### src/rtl/gpio_swled_irq_pkg.sv
// Shared types for the switch/LED GPIO peripheral: data-bus request and
// response structs, register offsets and the bus FSM state encoding.
package gpio_swled_irq_pkg;

  localparam int DBUS_AW = 32;
  localparam int DBUS_DW = 32;

  typedef struct packed {
    logic               req;
    logic               w_en;
    logic [DBUS_AW-1:0] addr;
    logic [DBUS_DW-1:0] w_data;
  } type_dbus2peri_s;

  typedef struct packed {
    logic [DBUS_DW-1:0] r_data;
    logic               ack;
  } type_peri2dbus_s;

  // Register offsets, decoded on addr[7:0].
  typedef enum logic [7:0] {
    REG_SW_DATA     = 8'h00,
    REG_LED_DATA    = 8'h04,
    REG_LED_SET     = 8'h08,
    REG_LED_CLR     = 8'h0C,
    REG_LED_TGL     = 8'h10,
    REG_IRQ_RISE_EN = 8'h14,
    REG_IRQ_FALL_EN = 8'h18,
    REG_IRQ_STATUS  = 8'h1C
  } type_gpswled_regs_e;

  typedef enum logic {
    BUS_IDLE = 1'b0,
    BUS_ACK  = 1'b1
  } bus_state_e;

endpackage

### src/rtl/gpio_swled_irq_if.sv
// Data-bus attachment of the GPIO peripheral: address-decoder select,
// request struct and response struct.
//
// Handshake: a request is valid when req & gpio_sel_i. A valid request seen
// while ack is low is accepted at the next clock edge; ack is then high for
// exactly one cycle with r_data registered at that same edge. A request still
// held during the ack cycle is not accepted again, so a held request is acked
// every other cycle. r_data is 0 whenever ack is low.
interface gpio_swled_irq_if;
  import gpio_swled_irq_pkg::*;

  logic            gpio_sel_i;
  type_dbus2peri_s dbus2gpio_i;
  type_peri2dbus_s gpio2dbus_o;

  modport master (output gpio_sel_i, output dbus2gpio_i, input  gpio2dbus_o);
  modport slave  (input  gpio_sel_i, input  dbus2gpio_i, output gpio2dbus_o);
endinterface

### src/rtl/gpio_swled_irq_debounce.sv
// One switch bit: multi-flop synchroniser followed by a stability counter.
// deb only follows the synchronised level after it has differed from deb for
// DEBOUNCE_CYCLES consecutive cycles. chg flags the cycle in which deb will
// flip at the coming edge, so the parent can set edge status on that edge.
module gpio_swled_irq_debounce #(
  parameter int SYNC_STAGES     = 2,
  parameter int DEBOUNCE_CYCLES = 4
) (
  input  logic clk,
  input  logic rst_n,
  input  logic raw,
  output logic deb,
  output logic chg
);

  localparam int             CW      = $clog2(DEBOUNCE_CYCLES + 1);
  localparam logic [CW-1:0]  CNT_MAX = CW'(DEBOUNCE_CYCLES - 1);

  logic [SYNC_STAGES-1:0] sync_q;
  logic [CW-1:0]          cnt_q;
  logic [CW-1:0]          cnt_nxt;
  logic                   deb_q;
  logic                   deb_nxt;
  logic                   sync;

  assign sync = sync_q[SYNC_STAGES-1];
  assign deb  = deb_q;
  assign chg  = (sync != deb_q) && (cnt_q == CNT_MAX);

  // Counter runs only while the synchronised level disagrees with deb.
  always_comb begin
    cnt_nxt = cnt_q;
    deb_nxt = deb_q;
    if (sync == deb_q) begin
      cnt_nxt = '0;
    end else if (cnt_q == CNT_MAX) begin
      deb_nxt = sync;
      cnt_nxt = '0;
    end else begin
      cnt_nxt = cnt_q + CW'(1);
    end
  end

  // Synchroniser shift chain, counter and debounced level.
  always_ff @(posedge clk or negedge rst_n) begin
    if (!rst_n) begin
      sync_q <= '0;
      cnt_q  <= '0;
      deb_q  <= 1'b0;
    end else begin
      sync_q <= {sync_q[SYNC_STAGES-2:0], raw};
      cnt_q  <= cnt_nxt;
      deb_q  <= deb_nxt;
    end
  end

endmodule

### src/rtl/gpio_swled_irq.sv
// Switch/LED GPIO peripheral on the data bus: debounced switch inputs,
// LED register with atomic set/clear/toggle, and rise/fall edge interrupts
// collected in a sticky write-1-to-clear status register.
module gpio_swled_irq
  import gpio_swled_irq_pkg::*;
#(
  parameter int                 NUM_SW          = 16,
  parameter int                 NUM_LED         = 16,
  parameter int                 SYNC_STAGES     = 2,
  parameter int                 DEBOUNCE_CYCLES = 4,
  parameter logic [NUM_LED-1:0] LED_RESET_VAL   = '0
) (
  input  logic               clk,
  input  logic               rst_n,
  gpio_swled_irq_if.slave    bus,
  input  logic [NUM_SW-1:0]  gp_switch_i,
  output logic [NUM_LED-1:0] gp_led_o,
  output logic               irq_o,
  output bus_state_e         state_dbg
);

  type_dbus2peri_s    req_s;
  logic               valid;
  logic [7:0]         addr;
  logic [NUM_SW-1:0]  w_sw;
  logic [NUM_LED-1:0] w_led;

  bus_state_e state_q, state_nxt;
  logic       accept;
  logic       wr;

  logic [NUM_SW-1:0]  deb, chg, rise, fall;
  logic [NUM_LED-1:0] led_q, led_nxt;
  logic [NUM_SW-1:0]  rise_en_q, rise_en_nxt;
  logic [NUM_SW-1:0]  fall_en_q, fall_en_nxt;
  logic [NUM_SW-1:0]  status_q, status_nxt, w1c;
  logic [DBUS_DW-1:0] rd_data, r_data_q;
  logic               unused_bits;

  assign req_s  = bus.dbus2gpio_i;
  assign valid  = req_s.req & bus.gpio_sel_i;
  assign addr   = req_s.addr[7:0];
  assign w_sw   = req_s.w_data[NUM_SW-1:0];
  assign w_led  = req_s.w_data[NUM_LED-1:0];
  assign wr     = accept & req_s.w_en;
  assign unused_bits = ^{req_s.addr[DBUS_AW-1:8], req_s.w_data};

  // One synchroniser/debouncer per switch bit.
  for (genvar i = 0; i < NUM_SW; i++) begin : g_deb
    gpio_swled_irq_debounce #(
      .SYNC_STAGES    (SYNC_STAGES),
      .DEBOUNCE_CYCLES(DEBOUNCE_CYCLES)
    ) u_deb (
      .clk  (clk),
      .rst_n(rst_n),
      .raw  (gp_switch_i[i]),
      .deb  (deb[i]),
      .chg  (chg[i])
    );
  end

  // Bus FSM state register.
  always_ff @(posedge clk or negedge rst_n) begin
    if (!rst_n) state_q <= BUS_IDLE;
    else        state_q <= state_nxt;
  end

  // Bus FSM: accept only from IDLE, always spend exactly one cycle in ACK.
  always_comb begin
    state_nxt = state_q;
    accept    = 1'b0;
    case (state_q)
      BUS_IDLE: begin
        if (valid) begin
          accept    = 1'b1;
          state_nxt = BUS_ACK;
        end
      end
      BUS_ACK:  state_nxt = BUS_IDLE;
      default:  state_nxt = BUS_IDLE;
    endcase
  end

  // Register write decode; edge status is set even when a W1C hits the same bit.
  always_comb begin
    led_nxt     = led_q;
    rise_en_nxt = rise_en_q;
    fall_en_nxt = fall_en_q;
    w1c         = '0;
    if (wr) begin
      case (addr)
        REG_LED_DATA:    led_nxt     = w_led;
        REG_LED_SET:     led_nxt     = led_q | w_led;
        REG_LED_CLR:     led_nxt     = led_q & ~w_led;
        REG_LED_TGL:     led_nxt     = led_q ^ w_led;
        REG_IRQ_RISE_EN: rise_en_nxt = w_sw;
        REG_IRQ_FALL_EN: fall_en_nxt = w_sw;
        REG_IRQ_STATUS:  w1c         = w_sw;
        default: ;
      endcase
    end
    rise       = chg & ~deb;
    fall       = chg & deb;
    status_nxt = (status_q & ~w1c) | (rise & rise_en_q) | (fall & fall_en_q);
  end

  // Read mux over pre-edge register values; unused high bits stay 0.
  always_comb begin
    rd_data = '0;
    case (addr)
      REG_SW_DATA:     rd_data[NUM_SW-1:0]  = deb;
      REG_LED_DATA:    rd_data[NUM_LED-1:0] = led_q;
      REG_IRQ_RISE_EN: rd_data[NUM_SW-1:0]  = rise_en_q;
      REG_IRQ_FALL_EN: rd_data[NUM_SW-1:0]  = fall_en_q;
      REG_IRQ_STATUS:  rd_data[NUM_SW-1:0]  = status_q;
      default: ;
    endcase
  end

  // Register file and registered read data.
  always_ff @(posedge clk or negedge rst_n) begin
    if (!rst_n) begin
      led_q     <= LED_RESET_VAL;
      rise_en_q <= '0;
      fall_en_q <= '0;
      status_q  <= '0;
      r_data_q  <= '0;
    end else begin
      led_q     <= led_nxt;
      rise_en_q <= rise_en_nxt;
      fall_en_q <= fall_en_nxt;
      status_q  <= status_nxt;
      r_data_q  <= (accept && !req_s.w_en) ? rd_data : '0;
    end
  end

  assign bus.gpio2dbus_o = '{r_data: r_data_q, ack: (state_q == BUS_ACK)};
  assign gp_led_o        = led_q;
  assign irq_o           = |status_q;
  assign state_dbg       = state_q;

endmodule

### src/flat_wrapper.sv
// flat-port wrapper written by rule: the top's interface ports become plain ports
module gpio_swled_irq_flat import gpio_swled_irq_pkg::*;
#(
  parameter int                 NUM_SW          = 16,
  parameter int                 NUM_LED         = 16,
  parameter int                 SYNC_STAGES     = 2,
  parameter int                 DEBOUNCE_CYCLES = 4,
  parameter logic [NUM_LED-1:0] LED_RESET_VAL   = '0
)
  (clk, rst_n, gp_switch_i, gp_led_o, irq_o, state_dbg, bus_gpio_sel_i, bus_dbus2gpio_i, bus_gpio2dbus_o);
  gpio_swled_irq_if bus_i ();
  input  logic clk;
  input  logic rst_n;
  input  logic [NUM_SW-1:0] gp_switch_i;
  output logic [NUM_LED-1:0] gp_led_o;
  output logic irq_o;
  output bus_state_e state_dbg;
  input wire logic [$bits(bus_i.gpio_sel_i)-1:0] bus_gpio_sel_i;
  input wire logic [$bits(bus_i.dbus2gpio_i)-1:0] bus_dbus2gpio_i;
  output wire logic [$bits(bus_i.gpio2dbus_o)-1:0] bus_gpio2dbus_o;
  assign bus_i.gpio_sel_i = bus_gpio_sel_i;
  assign bus_i.dbus2gpio_i = bus_dbus2gpio_i;
  assign bus_gpio2dbus_o = bus_i.gpio2dbus_o;
  gpio_swled_irq #(.NUM_SW(NUM_SW), .NUM_LED(NUM_LED), .SYNC_STAGES(SYNC_STAGES), .DEBOUNCE_CYCLES(DEBOUNCE_CYCLES), .LED_RESET_VAL(LED_RESET_VAL)) u_core (.clk(clk), .rst_n(rst_n), .bus(bus_i), .gp_switch_i(gp_switch_i), .gp_led_o(gp_led_o), .irq_o(irq_o), .state_dbg(state_dbg));
endmodule
### config.mk
export PLATFORM = ihp-sg13g2
export DESIGN_NAME = gpio_swled_irq_flat
export DESIGN_NICKNAME = d
export VERILOG_FILES = /design/src/rtl/gpio_swled_irq_pkg.sv /design/src/rtl/gpio_swled_irq_if.sv /design/src/rtl/gpio_swled_irq_debounce.sv /design/src/rtl/gpio_swled_irq.sv /design/src/flat_wrapper.sv
export SDC_FILE = /design/constraint.sdc
export NUM_CORES = 1
export LEC_CHECK = 0
export ABC_AREA = 1
export BUFFER_PORTS_ARGS = -buffer_cell sg13g2_buf_2
export CAP_MARGIN = 25
export CORE_ASPECT_RATIO = 1.1
export CORE_UTILIZATION = 61
export DETAILED_ROUTE_END_ITERATION = 8
export PLACE_DENSITY_LB_ADDON = 0.25
export SLEW_MARGIN = 20
export SYNTH_ARGS = -nofsm -noshare
export SYNTH_HDL_FRONTEND = slang
export SYNTH_SLANG_ARGS = --single-unit
### constraint.sdc
create_clock -name clk -period 2.9 [get_ports clk]
set_input_delay 0.145 -clock clk [delete_from_list [all_inputs] [get_ports clk]]
set_output_delay 0.145 -clock clk [all_outputs]
set_load 0.005 [all_outputs]
# Word level (Yosys, flattened, before mapping)
# Index checks and enable logic that the tools add are counted.
[op_classes] addsub=16 n_mul=0 n_div=0 magnitude_cmp=0 eq_ne=55 shifts=0 n_mux=40 bitwise=32 reduce_logical=40
[ops] cell="$and A16 B16 Y16" count=6
[ops] cell="$mux W3" count=32
[ops] cell="$pmux W16 S5" count=1
[ops] cell="$pmux W16 S4" count=1
[ops] cell="$add A3 B1 Y3 const B" count=16
[ops] cell="$eq A3 B2 Y1 const B" count=16
[ops] cell="$mux W16" count=3
[ops] cell="$not A16 Y16" count=3
[ops] cell="$or A16 B16 Y16" count=3
[ops] cell="$reduce_and A2 Y1" count=19
[ops] cell="$eq A8 B5 Y1 const B" count=4
[ops] cell="$logic_and A1 B1 Y1" count=17
[ops] cell="$not A1 Y1" count=17
[ops] cell="$eq A1 B1 Y1" count=16
[ops] cell="$eq A8 B4 Y1 const B" count=2
[ops] cell="$ne A1 B1 Y1" count=16
[ops] cell="$reduce_or A16 Y1" count=1
[ops] cell="$xor A16 B16 Y16" count=1
[ops] cell="$eq A8 B3 Y1 const B" count=1
[ops] cell="$logic_not A8 Y1" count=1
[ops] cell="$reduce_bool A4 Y1" count=1
[ops] cell="$and A1 B1 Y1" count=2
[ops] cell="$mux W1" count=2
[ops] cell="$pmux W1 S2" count=1
[ops] cell="$logic_not A1 Y1" count=1
[word_totals] reg_bits=193 latch_bits=0 ramBits=0 romBits=0 input_bits=85 out_inout_bits=51 elab_cells=237 mem_count=0

# Longest topological paths before layout
# Gate-level depths: netlist (run 1).
[logic_depth] word_depth=9 depth_mapped=12 depth_no_buf=9

# Hierarchy
# A second synthesis (run 1) with hierarchy kept.
[hier_totals] cells_unflattened=869 area_unflattened_um2=14355.0
[modules_own_cells] mod="gpio_swled_irq" n_inst=1 cells_each=565 area_each_um2=7968.3 seq_area_each_um2=3968.1
[modules_own_cells] mod="gpio_swled_irq_debounce" n_inst=16 cells_each=19 area_each_um2=399.2 seq_area_each_um2=293.9

# Worst setup path before layout (run 1)
# Ideal clock, no wire load.
[synth_path] kind="input-to-reg" from="in bus_dbus2gpio_i[38]" to="reg u_core.led_q[10] (netlist: u_core.gp_led_o[10])" setup_ns=0.116 t_arrival_ns=0.972 path_slack_ns=1.812 stages=11 n_path_buf=4 cell_sequence="nor2_1 > nand3b_1 > buf_2 > nor2_1 > buf_4 > nor3_1 > nor2b_1 > buf_2 > buf_4 > nand2_1 > nand2_2"
[synth_via] elab_chain_len=3 word_cells_on_any_way=7 cone_classes="4 x eq/ne; 1 x mux; 2 x reduce/logical"
[synth_rtl] item="from (decl)" line_no="flat_wrapper.sv:19" rtl="input wire logic [$bits(bus_i.dbus2gpio_i)-1:0] bus_dbus2gpio_i;"
[synth_rtl] item="$eq A8 B3 Y1 (tied with other cells)" line_no="gpio_swled_irq.sv:91" rtl="case (addr)"
[synth_rtl] item="$reduce_bool A4 Y1 (no line)"
[synth_rtl] item="$reduce_and A2 Y1 (no line)"
[synth_rtl] item="to (signal assigned)" line_no="gpio_swled_irq.sv:129" rtl="led_q <= led_nxt;"
[synth_rtl] item="to (decl)" line_no="gpio_swled_irq.sv:33" rtl="logic [NUM_LED-1:0] led_q, led_nxt;"
# Parallel ways exist; a longest one is shown, timed or not.
# A chain may end at the register's enable or synchronous reset.

# Worst setup path after layout (run 1)
[layout_path] from="in bus_dbus2gpio_i[65]" to="reg u_core.rise_en_q[12]"
[layout_via] elab_chain_len=5
[layout_rtl] item="$and A1 B1 Y1" line_no="gpio_swled_irq.sv:41" rtl="assign valid = req_s.req & bus.gpio_sel_i;"
[layout_rtl] item="$mux W1" line_no="gpio_swled_irq.sv:74" rtl="if (valid) begin"
[layout_rtl] item="$mux W1" line_no="gpio_swled_irq.sv:72" rtl="case (state_q)"
[layout_rtl] item="net u_core.accept" line_no="gpio_swled_irq.sv:29" rtl="logic accept;"
[layout_rtl] item="$and A1 B1 Y1" line_no="gpio_swled_irq.sv:45" rtl="assign wr = accept & req_s.w_en;"
[layout_rtl] item="$reduce_and A2 Y1 (no line)"
[layout_rtl] item="to (signal assigned)" line_no="gpio_swled_irq.sv:130" rtl="rise_en_q <= rise_en_nxt;"
[layout_rtl] item="to (decl)" line_no="gpio_swled_irq.sv:34" rtl="logic [NUM_SW-1:0] rise_en_q, rise_en_nxt;"
# The timed path passes the listed nets, and every way through them passes these cells.

==> results of run 1 <==
[routing by layer]
layer / vias to the layer above / wire length (um) / track usage, % / part of all wire (%)
Metal3: 296 / 10600 / 14.1 / 38
Metal4: 2 / 1790 / 0.633 / 6.5
Metal5: - / 15 / 0 / 0.054
Metal1: 3237 / - / - / -
Metal2: 2925 / 15300 / 29.2 / 55
[logic make-up after synthesis]
kind of cell / after synthesis / synth area share [%]
DFF: 177 / 60.3
xor gates and xnor gates: 16 / 1.61
buffers and inverters: 118 / 5.81
and+or+nand+nor: 403 / 23.4
muxes: 11 / 1.39
AOI/OAI and AO/OA: 116 / 7.46
other: 1 / 0.0504
[critical path: stages]
cell and delay [ns]:
dlygate4sd3_1 0.35, buf_2 0.07, nand2_1 0.04, dlygate4sd3_1 0.39, nor2_1 0.12, and2_1 0.23
nand2_2 0.14, buf_1 0.16, buf_1 0.14, buf_1 0.18, nand2_1 0.09, o21ai_1 0.06
[layout make-up]
class / instances / area share (%)
flip-flops and latches: 177 / 50.3
inverters: 74 / 2.35
tie cells: 16 / 0.673
clock inverters: 15 / 0.473
clock buffers: 49 / 8.72
multi-input cells: 546 / 28.3
repair buffers: 167 / 9.23
[through the flow]
step / cell area, um2 / utilization [%] / std cells / power [mW]
4_1_cts: 17200 / 74.2 / 1040 / 6.95
2_1_floorplan: 14500 / - / 857 / 4.29
6_report: 17200 / 74.4 / 1044 / 6.95
5_1_grt: 17200 / 74.4 / 1044 / 7.17
3_5_place_dp: 15200 / 65.8 / 954 / 4.49
3_3_place_gp: 15200 / 65.8 / 954 / 4.43
[worst min-delay path by stage]
| stage | end | slack (ns) |
|---|---|---|
| 6_report | u_core.rise_en_q[13]$_DFFE_PN0P_ | 0.03 |
| 5_1_grt | u_core.fall_en_q[13]$_DFFE_PN0P_ | 0.01 |
| 4_1_cts | u_core.fall_en_q[3]$_DFFE_PN0P_ | 0.005 |
| 3_5_place_dp | u_core.g_deb[6].u_deb.sync_q[1]$_DFF_PN0_ | 0.18 |
| 3_3_place_gp | u_core.g_deb[8].u_deb.sync_q[1]$_DFF_PN0_ | 0.18 |
| 2_1_floorplan | u_core.g_deb[0].u_deb.sync_q[0]$_DFF_PN0_ | 0.18 |
[where the power goes]
group	switching [mW]	internal, mW
Sequential	0.193	3.72
Combinational	0.335	0.269
Clock	0.788	1.65
Total	1.32	5.64
[state kept, by name (all words and copies together) (netlist names)]
| signal | count |
|---|---|
| u_core.fall_en_q | 16 |
| u_core.g_deb.u_deb.cnt_q | 48 |
| u_core.g_deb.u_deb.deb | 16 |
| u_core.g_deb.u_deb.sync_q | 32 |
| u_core.gp_led_o | 16 |
| u_core.r_data_q | 16 |
| u_core.rise_en_q | 16 |
| u_core.state_dbg | 1 |
| u_core.status_q | 16 |
[placed cells by master (no fill, tap or decap)]
cell type      Yosys  routed
buf_16             0      16
nor4_1             4       4
buf_8              4      33
nor2_1            68      68
nand2_1          157     157
a21oi_1           20      20
xor2_1            16      16
tielo              1      16
buf_1             26      62
mux2_1            11      11
and3_1             9       9
inv_2              1       1
nand4_1            1       1
nor2_2             6       6
and2_1             1       1
nand2_2           36      36
dlygate4sd3_1      0      26
dfrbpq_1         177     177
inv_1             73      88
o21ai_1           84      84
nand3b_1           1       1
nand2b_1          18      18
buf_2             10      79
nand3_1           52      52
nor3_1            33      33
a22oi_1           12      12
nor2b_1           17      17
[what timing repair did]
item,CTS,global route
hold buffers,22,4
gates resized for setup,0,0
hold endpoints to repair,23,9
setup endpoints to repair,0,0
==> impl_metrics.py, run 1 <==
metrics = {
    "placement": {
        "hpwl_um": 20100,
        "numPortBuffers": 79,
        "gp_congestion": 0.537,
        "pre_cts_slack_ns": 1.37,
    },
    "setup_path": {
        "crit_path_max_fanout": 8,
        "crit_path_start": "bus_dbus2gpio_i[65]",
        "r2r_slack_ns": 1.47,
        "r2r-end": "u_core.rise_en_q[12]$_DFFE_PN0P_",
        "critPathArrivalTime_ns": 2.11,
        "critical_path_required_ns": 3.14,
        "cp-end-kind": "flip-flop",
        "path_class": "input pin to flip-flop",
        "r2r_start": "u_core.state_dbg$_DFF_PN0_",
        "reg2reg_depth": 8,
        "crit_path_start_kind": "input pin",
        "crit_path_end": "u_core.rise_en_q[12]$_DFFE_PN0P_",
    },
    "timing": {
        "fin_crit_sh_pct": 64.2,
        "drv_slew": 0,
        "timing.final.crit_period_ns": 1.86,
        "fin_skew_ns": 0.0173,
        "whs_ns": 0.0255,
        "finalHoldViolCount": 0,
        "drv_fanout": 1,
        "setup_viol": 0,
        "fin_setup_tns_ns": 0,
        "rsz0062_at_grt": "false",
        "worstMarginPinSlew_ns": 0.291,
        "slew_headroom_pct": 88.4,
        "max_freq_mhz": 537,
        "worst_slack_ns": 1.04,
    },
    "detailed_routing": {
        "dr.pass1.iters": 5,
        "postRouteAntennaNets": 0,
        "drt_iter0_drc": 498,
        "totalWireLength_um": 27700,
        "route.detailed.wl_per_inst_um": 26.5,
        "via_per_inst": 6.19,
        "vias": 6460,
        "drc_errors": 0,
    },
    "logic_synthesis": {
        "avgSynthCellArea_um2": 17.1,
        "yosysTopAreaCell": "dfrbpq_1",
        "synthTopCellsByArea": "dfrbpq_1, nand2_1, o21ai_1, nor2_1, nand3_1",
        "synthFlopType": "dfrbpq_1",
        "synth_seq_cells": 177,
        "ys_seq_area_share_pct": 60.3,
        "yosysTopAreaCellShare_pct": 60.3,
        "synth_most_common_cell": "dfrbpq_1",
        "yosysWarnings": 1,
        "synthCells": 842,
        "synthTopCellsByCount": "dfrbpq_1, nand2_1, o21ai_1",
        "syn_area_um2": 14400,
        "ys_types": 26,
    },
    "run_status": {
        "violations": "max-fanout violations",
        "status": "finished, violations left",
    },
    "hold_path": {
        "holdCritStartpoint": "bus_dbus2gpio_i[13]",
        "hold_path.class": "input pin to flip-flop",
        "min_path_cells": 3,
    },
    "clock_network": {
        "cts_tree": "built",
        "post-cts-setup-buffers": 0,
        "cts.sinks": 177,
        "cts_root_buffer": "buf_8",
        "cts_max_level": 5,
        "clk_latency_ns": 0.38,
        "numCtsBuffers": 49,
        "clk_pin_slew_ns": 0.03,
        "clockBufferDepth": 3,
    },
    "grt": {
        "gr-total-overflow": 0,
        "antenna_found_initial": 0,
        "grt_pass1_vias": 6318,
        "grt_max_degree": 17,
        "grt_pass1_wl_um": 43400,
        "grt_usage_pct": 10.5,
    },
    "die": {
        "die-area_um2": 35600,
        "dieWidth_um": 181,
        "die_y_um": 196,
        "start_util_pct": 62.1,
        "ios": 136,
        "fp-row-count": 42,
        "n_tap_cell": 0,
        "coreArea_um2": 23200,
    },
    "cells_and_area": {
        "fin_nets": 1116,
        "area.growth.synth_to_final_pct": 19.8,
        "multi_input_area_um2": 4880,
        "drive_gt1_share_pct": 16.4,
        "regArea_um2": 8670,
        "fillers": 935,
        "n_antenna_cell": 0,
    },
    "job": {
        "cap_violations": 0,
    },
    "pwr": {
        "ir_drop_v": 0.00328,
        "p_leak_nw": 508,
        "pwr_density_cell_nw_per_um2": 403,
    },
}
No activity file was read; power rests on OpenSTA's default activity.
==> run 2: changes to the inputs <==
Settings changed: ABC_AREA 1 to 0, CORE_UTILIZATION 61 to 51.
Clock period 2.9 ns to 1.5 ns, I/O delays scaled along.
==> run 2 against run 1 <==
The run still ends with max-fanout violations unresolved. Largest power group unchanged. Global-route usage decreased by 1.8 points. Sequential power increased by 95%. Synthesized area decreased by 1.2%. First-iteration DRC count decreased by 42%. Core utilization decreased by 10 points. Via count decreased by 12%. Clock-buffer cell count unchanged. Total power increased by 94%. Flip-flop and latch count unchanged. Largest cell class unchanged. Highest routed layer unchanged. Clock power increased by 93%. Non-clock buffer count increased by 17.
==> impl_metrics.py, run 2 <==
metrics = {
    "logic_synthesis": {
        "yosysTopAreaCell": "dfrbpq_1",
        "yosysWarnings": 1,
        "synth_most_common_cell": "dfrbpq_1",
        "synthTopCellsByArea": "dfrbpq_1, mux2_1, nor2_1, a21oi_1, nand2_1",
        "syn_area_um2": 14200,
        "synthFlopType": "dfrbpq_1",
        "avgSynthCellArea_um2": 20.4,
        "synthCells": 696,
        "synth_seq_cells": 177,
        "ys_types": 33,
        "ys_seq_area_share_pct": 61.0,
        "yosysTopAreaCellShare_pct": 61.0,
        "synthTopCellsByCount": "dfrbpq_1, mux2_1, nor2_1",
    },
    "grt": {
        "gr-total-overflow": 0,
        "grt_max_degree": 17,
        "grt_pass1_wl_um": 41200,
        "grt_usage_pct": 8.73,
        "antenna_found_initial": 0,
        "grt_pass1_vias": 5995,
    },
    "cells_and_area": {
        "area.growth.synth_to_final_pct": 22.6,
        "fillers": 1243,
        "largest_register_ffs": 48,
        "layout_commonest_cell": "dfrbpq_1",
        "drive_gt1_share_pct": 17.4,
        "fin_nets": 991,
        "top_regs": "u_core.g_deb.u_deb.cnt_q: 48 flops, u_core.g_deb.u_deb.sync_q: 32 flops",
        "n_antenna_cell": 0,
        "final_cell_mix": "dfrbpq_1, buf_2, mux2_1, nor2_1, buf_1",
        "final_cell_area_um2": 17400,
        "top_register": "u_core.g_deb.u_deb.cnt_q",
    },
    "setup_path": {
        "crit_path_start_kind": "flip-flop",
        "cp-end-kind": "primary output",
        "path_class": "flip-flop to primary output",
        "critPathArrivalTime_ns": 1.26,
        "critical_path_required_ns": 1.42,
        "crit_path_max_fanout": 3,
    },
    "detailed_routing": {
        "route.detailed.wl_per_inst_um": 28.3,
        "drt_iter0_drc": 290,
        "metal2_length_um": 13500,
        "routed-wl-metal4_um": 1240,
        "dr.pass1.iters": 4,
        "wl_metal3_um": 11200,
        "via_per_inst": 6.16,
        "totalWireLength_um": 26000,
        "drc_errors": 0,
        "postRouteAntennaNets": 0,
        "vias": 5663,
    },
    "die": {
        "coreArea_um2": 27000,
        "die-area_um2": 40800,
        "die_y_um": 210,
        "dieWidth_um": 194,
        "start_util_pct": 52.6,
        "n_tap_cell": 0,
        "fp-row-count": 45,
        "ios": 136,
    },
    "run_status": {
        "violations": "max-fanout violations",
        "status": "finished, violations left",
    },
    "pwr": {
        "pwr-share-comb_pct": 8.5,
        "total_power_mw": 13.5,
        "ir_drop_v": 0.0118,
        "pwr_density_cell_nw_per_um2": 774,
        "p_seq_share_pct": 56.6,
        "share_clk_of_total_power_pct": 34.9,
        "swShare_pct": 17.8,
        "p_leak_nw": 735,
        "intPower_mw": 11.1,
        "power.net_switching_mw": 2.40,
    },
    "clock_network": {
        "clk_latency_ns": 0.37,
        "cts_root_buffer": "buf_8",
        "clockBufferDepth": 3,
        "cts_tree": "built",
        "numCtsBuffers": 49,
        "clk_pin_slew_ns": 0.03,
        "cts_max_level": 5,
        "ctsResizeCount": 0,
        "cts.sinks": 177,
    },
    "timing": {
        "max_freq_mhz": 750,
        "worstMarginPinSlew_ns": 0.304,
        "drv_fanout": 1,
        "rsz0062_at_grt": "false",
        "fin_setup_tns_ns": 0,
        "drv_slew": 0,
        "fin_skew_ns": 0.00490,
        "setup_viol": 0,
        "fin_crit_sh_pct": 88.9,
        "finalHoldViolCount": 0,
        "slew_headroom_pct": 87.9,
        "timing.final.crit_period_ns": 1.33,
    },
    "placement": {
        "hpwl_um": 19200,
        "gp_congestion": 0.527,
        "numPortBuffers": 79,
        "placedInstanceArea_um2": 15200,
    },
    "hold_path": {
        "hold_path.class": "input pin to flip-flop",
    },
    "job": {
        "cap_violations": 0,
    },
}
## run 2: cell types whose count changed in the layout (fill, tap and decap cells not counted), sizes merged, moves of 15 or more
cell and change:
nand2 -135, a21o +18, nor3 -20, mux2 +69
nor2b +15, o21ai -74, xor2 -16, a21oi +26
inv -47, nand3 -44, nand2b -16, xnor2 +24
and2 +16, a221oi +19
## run 2: path summary, 6_finish.rpt
kind / depth (start not counted) / endpoint / slack, ns / startpoint
max reg2reg: 5 / u_core.rise_en_q[3]$_DFFE_PN0P_ / 0.18 / u_core.state_dbg$_DFF_PN0_
min reg2reg: 0 / u_core.g_deb[14].u_deb.sync_q[1]$_DFF_PN0_ / 0.19 / u_core.g_deb[14].u_deb.sync_q[0]$_DFF_PN0_
max: 3 / irq_o / 0.17 / u_core.status_q[3]$_DFF_PN0_
min in group asynchronous: 2 / u_core.state_dbg$_DFF_PN0_ / 0.34 / rst_n
min: 5 / u_core.r_data_q[3]$_DFF_PN0_ / 0.04 / bus_dbus2gpio_i[33]
max in group asynchronous: 5 / u_core.g_deb[3].u_deb.cnt_q[2]$_DFF_PN0_ / 0.62 / rst_n
## run 2: metrics by stage
stage	utilization, %	setup slack [ns]	instances	hold WS, ns
after global placement	56.4	0.133	818	0.166
final	64.4	0.166	919	0.0431
after global routing	64.4	0.0489	919	0.0728
after CTS	64.4	0.0490	918	0.0366
after detailed placement	56.4	0.0727	818	0.166
after floorplan	-	0.345	711	0.107
## run 2: cell families after synthesis
family,count (synthesis),synth area share (%)
mux,80,10.2
buf+inv,67,3.55
xor+xnor,24,2.45
flops,177,61.0
simple gates,238,14.2
other cells,1,0.0511
compound gates,109,8.46
## run 2: power by group through the flow
stage,registers (mW),logic (mW),clock network (mW)
2_1_floorplan,7.57,0.793,0
3_3_place_gp,7.64,1.03,0
3_5_place_dp,7.68,1.08,0
4_1_cts,7.63,1.15,4.74
5_1_grt,7.69,1.28,4.96
6_report,7.63,1.14,4.70
## run 2: what timing repair did
| item | 4_1_cts | 5_1_grt |
|---|---|---|
| setup endpoints to repair | 0 | 8 |
| hold buffers | 36 | 0 |
| setup buffers | 0 | 1 |
| hold endpoints to repair | 84 | 0 |
## run 2: worst max-delay path: stages (launching register included)
cell and delay, ns:
dfrbpq_1 0.19, nor4_1 0.30, nand4_1 0.26, buf_2 0.14
## run 2: area by class of cell
| class | instances | area (um2) | area share, % |
|---|---|---|---|
| clock buffers | 49 | 1500 | 8.64 |
| clock inverters | 15 | 81.6 | 0.469 |
| inverters | 27 | 147 | 0.844 |
| multi-input cells | 451 | 5030 | 28.9 |
| flip-flops and latches | 177 | 8670 | 49.8 |
| tie cells | 16 | 116 | 0.667 |
| repair buffers | 184 | 1870 | 10.7 |
## run 2: layer usage
metal / part of all wire (%) / global-route usage [%]
Metal5: 0.046 / 0
Metal3: 43 / 13.7
Metal4: 4.8 / 0.221
Metal2: 52 / 21.6
==> run 3: changes to the inputs <==
Settings changed: ABC_AREA 0 to 1, CORE_UTILIZATION 51 to 56.
Clock period 1.5 ns to 1.3 ns, I/O delays scaled along.
==> run 3 against run 2 <==
The flow still finishes with violations (max-fanout violations). Sequential power grew 14%. Design area grew 2.0%. First-iteration DRC count grew 1.0%. Clock skew is essentially flat. Register-to-register slack gained 0.02 ns. Core utilization grew 5.8 points. Clock-buffer cell count is the same. Global-route usage grew 0.71 points.
==> impl_metrics.py, run 3 (synthesis results as in run 1) <==
metrics = {
    "setup_path": {
        "crit_path_start_kind": "flip-flop",
        "critPathArrivalTime_ns": 1.10,
        "critical_path_required_ns": 1.24,
        "cp-end-kind": "primary output",
        "path_class": "flip-flop to primary output",
        "crit_path_max_fanout": 3,
    },
    "timing": {
        "worstMarginPinSlew_ns": 0.252,
        "slew_headroom_pct": 90.0,
        "fin_setup_tns_ns": 0,
        "rsz0062_at_grt": "false",
        "timing.final.crit_period_ns": 1.17,
        "drv_fanout": 1,
        "finalHoldViolCount": 0,
        "worst_slack_ns": 0.135,
        "max_freq_mhz": 858,
        "fin_crit_sh_pct": 89.6,
        "drv_slew": 0,
        "setup_viol": 0,
        "whs_ns": 0.101,
        "fin_skew_ns": 0.00533,
    },
    "pwr": {
        "pwr-share-comb_pct": 8.7,
        "ir_drop_v": 0.00852,
        "total_power_mw": 15.4,
        "share_clk_of_total_power_pct": 35.0,
        "p_leak_nw": 607,
        "swShare_pct": 18.4,
        "intPower_mw": 12.6,
        "p_seq_share_pct": 56.4,
        "pwr_density_cell_nw_per_um2": 869,
        "power.net_switching_mw": 2.85,
    },
    "detailed_routing": {
        "drt_iter0_drc": 293,
        "vias": 6205,
        "via_per_inst": 5.75,
        "drc_errors": 0,
        "postRouteAntennaNets": 0,
        "dr.pass1.iters": 4,
        "totalWireLength_um": 26700,
        "route.detailed.wl_per_inst_um": 24.8,
    },
    "cells_and_area": {
        "post-route-util_pct": 70.2,
        "final_cells": 1079,
        "n_antenna_cell": 0,
        "top_regs": "u_core.g_deb.u_deb.cnt_q: 48 flops, u_core.g_deb.u_deb.sync_q: 32 flops",
        "drive_gt1_share_pct": 18.6,
        "final_cell_mix": "dfrbpq_1, nand2_1, buf_2",
        "top_register": "u_core.g_deb.u_deb.cnt_q",
        "final_cell_area_um2": 17800,
        "largest_register_ffs": 48,
        "layout_commonest_cell": "dfrbpq_1",
        "fin_nets": 1151,
        "area.growth.synth_to_final_pct": 23.5,
    },
    "die": {
        "start_util_pct": 56.9,
        "ios": 136,
        "die-area_um2": 38200,
        "coreArea_um2": 25300,
        "n_tap_cell": 0,
        "fp-row-count": 44,
        "die_y_um": 203,
        "dieWidth_um": 188,
    },
    "clock_network": {
        "cts_max_level": 5,
        "clk_latency_ns": 0.37,
        "cts_root_buffer": "buf_8",
        "numCtsBuffers": 49,
        "clockBufferDepth": 3,
        "cts.sinks": 177,
        "clk_pin_slew_ns": 0.03,
        "cts_tree": "built",
    },
    "job": {
        "cap_violations": 0,
    },
    "placement": {
        "numPortBuffers": 79,
        "pre_cts_slack_ns": 0.0350,
        "placedInstanceArea_um2": 15600,
        "gp_congestion": 0.536,
        "hpwl_um": 19500,
        "dp.cells": 978,
    },
    "grt": {
        "grt_usage_pct": 9.44,
        "antenna_found_initial": 0,
        "grt_pass1_wl_um": 41700,
        "gr-total-overflow": 0,
        "grt_pass1_vias": 6294,
        "grt_max_degree": 17,
    },
    "run_status": {
        "violations": "max-fanout violations",
        "status": "finished, violations left",
    },
    "hold_path": {
        "hold_path.class": "input pin to flip-flop",
    },
}
==> run 3: cell count changes in the layout (fill, tap and decap cells not counted), sizes merged, moves of 16 or more <==
cell and delta:
a21oi -26, xnor2 -24, and2 -16, a21o -18, buf +17, mux2 -69, inv +47, nand2b +16
xor2 +16, a221oi -19, nor3 +20, o21ai +74, nand2 +135, nand3 +44
==> run 3: routing by layer <==
layer   wire length, um  GRT usage [%]
Metal5               40              0
Metal4             1070          0.315
Metal3            11500           14.6
Metal2            14100           24.0
==> run 3: power by group through the flow <==
stage               logic, mW  registers [mW]  clock network [mW]
CTS                      1.34            8.71                5.45
global placement         1.19            8.73                   0
floorplan               0.918            8.64                   0
detailed placement       1.25            8.76                   0
finish                   1.34            8.71                5.40
global route             1.52            8.77                5.70
==> run 3: final timing paths <==
check / from / endpoint / slack [ns] / cells past startpoint
worst max-delay path: u_core.status_q[5]$_DFF_PN0_ / irq_o / 0.13 / 3
worst min-delay path: bus_dbus2gpio_i[34] / u_core.rise_en_q[13]$_DFFE_PN0P_ / 0.10 / 5
worst max register to register: u_core.state_dbg$_DFF_PN0_ / u_core.fall_en_q[7]$_DFFE_PN0P_ / 0.20 / 6
worst min register to register: u_core.g_deb[5].u_deb.sync_q[0]$_DFF_PN0_ / u_core.g_deb[5].u_deb.sync_q[1]$_DFF_PN0_ / 0.19 / 0
max in group asynchronous: rst_n / u_core.g_deb[9].u_deb.sync_q[1]$_DFF_PN0_ / 0.48 / 5
min in group asynchronous: rst_n / u_core.g_deb[10].u_deb.cnt_q[0]$_DFF_PN0_ / 0.38 / 3
==> run 3: what timing repair did <==
item,4_1_cts,5_1_grt
endpoints found under the hold margin,74,2
setup buffers,0,0
setup endpoints to repair,1,1
hold buffers,36,1
resized for setup,1,1
==> run 3: worst max-delay path, cell delays in order (launching register included) <==
cell      delay (ns)
dfrbpq_1        0.22
nor4_2          0.21
nand4_1         0.18
buf_2           0.12
==> run 3: cell type report <==
class | count | area [um2]
Clock buffer | 49 | 1500
Clock inverter | 15 | 81.6
Fill cell | 1121 | 7540
Inverter | 74 | 405
Multi-Input combinational cell | 546 | 4900
Sequential cell | 177 | 8670
Tie cell | 16 | 116
Timing Repair Buffer | 202 | 2100
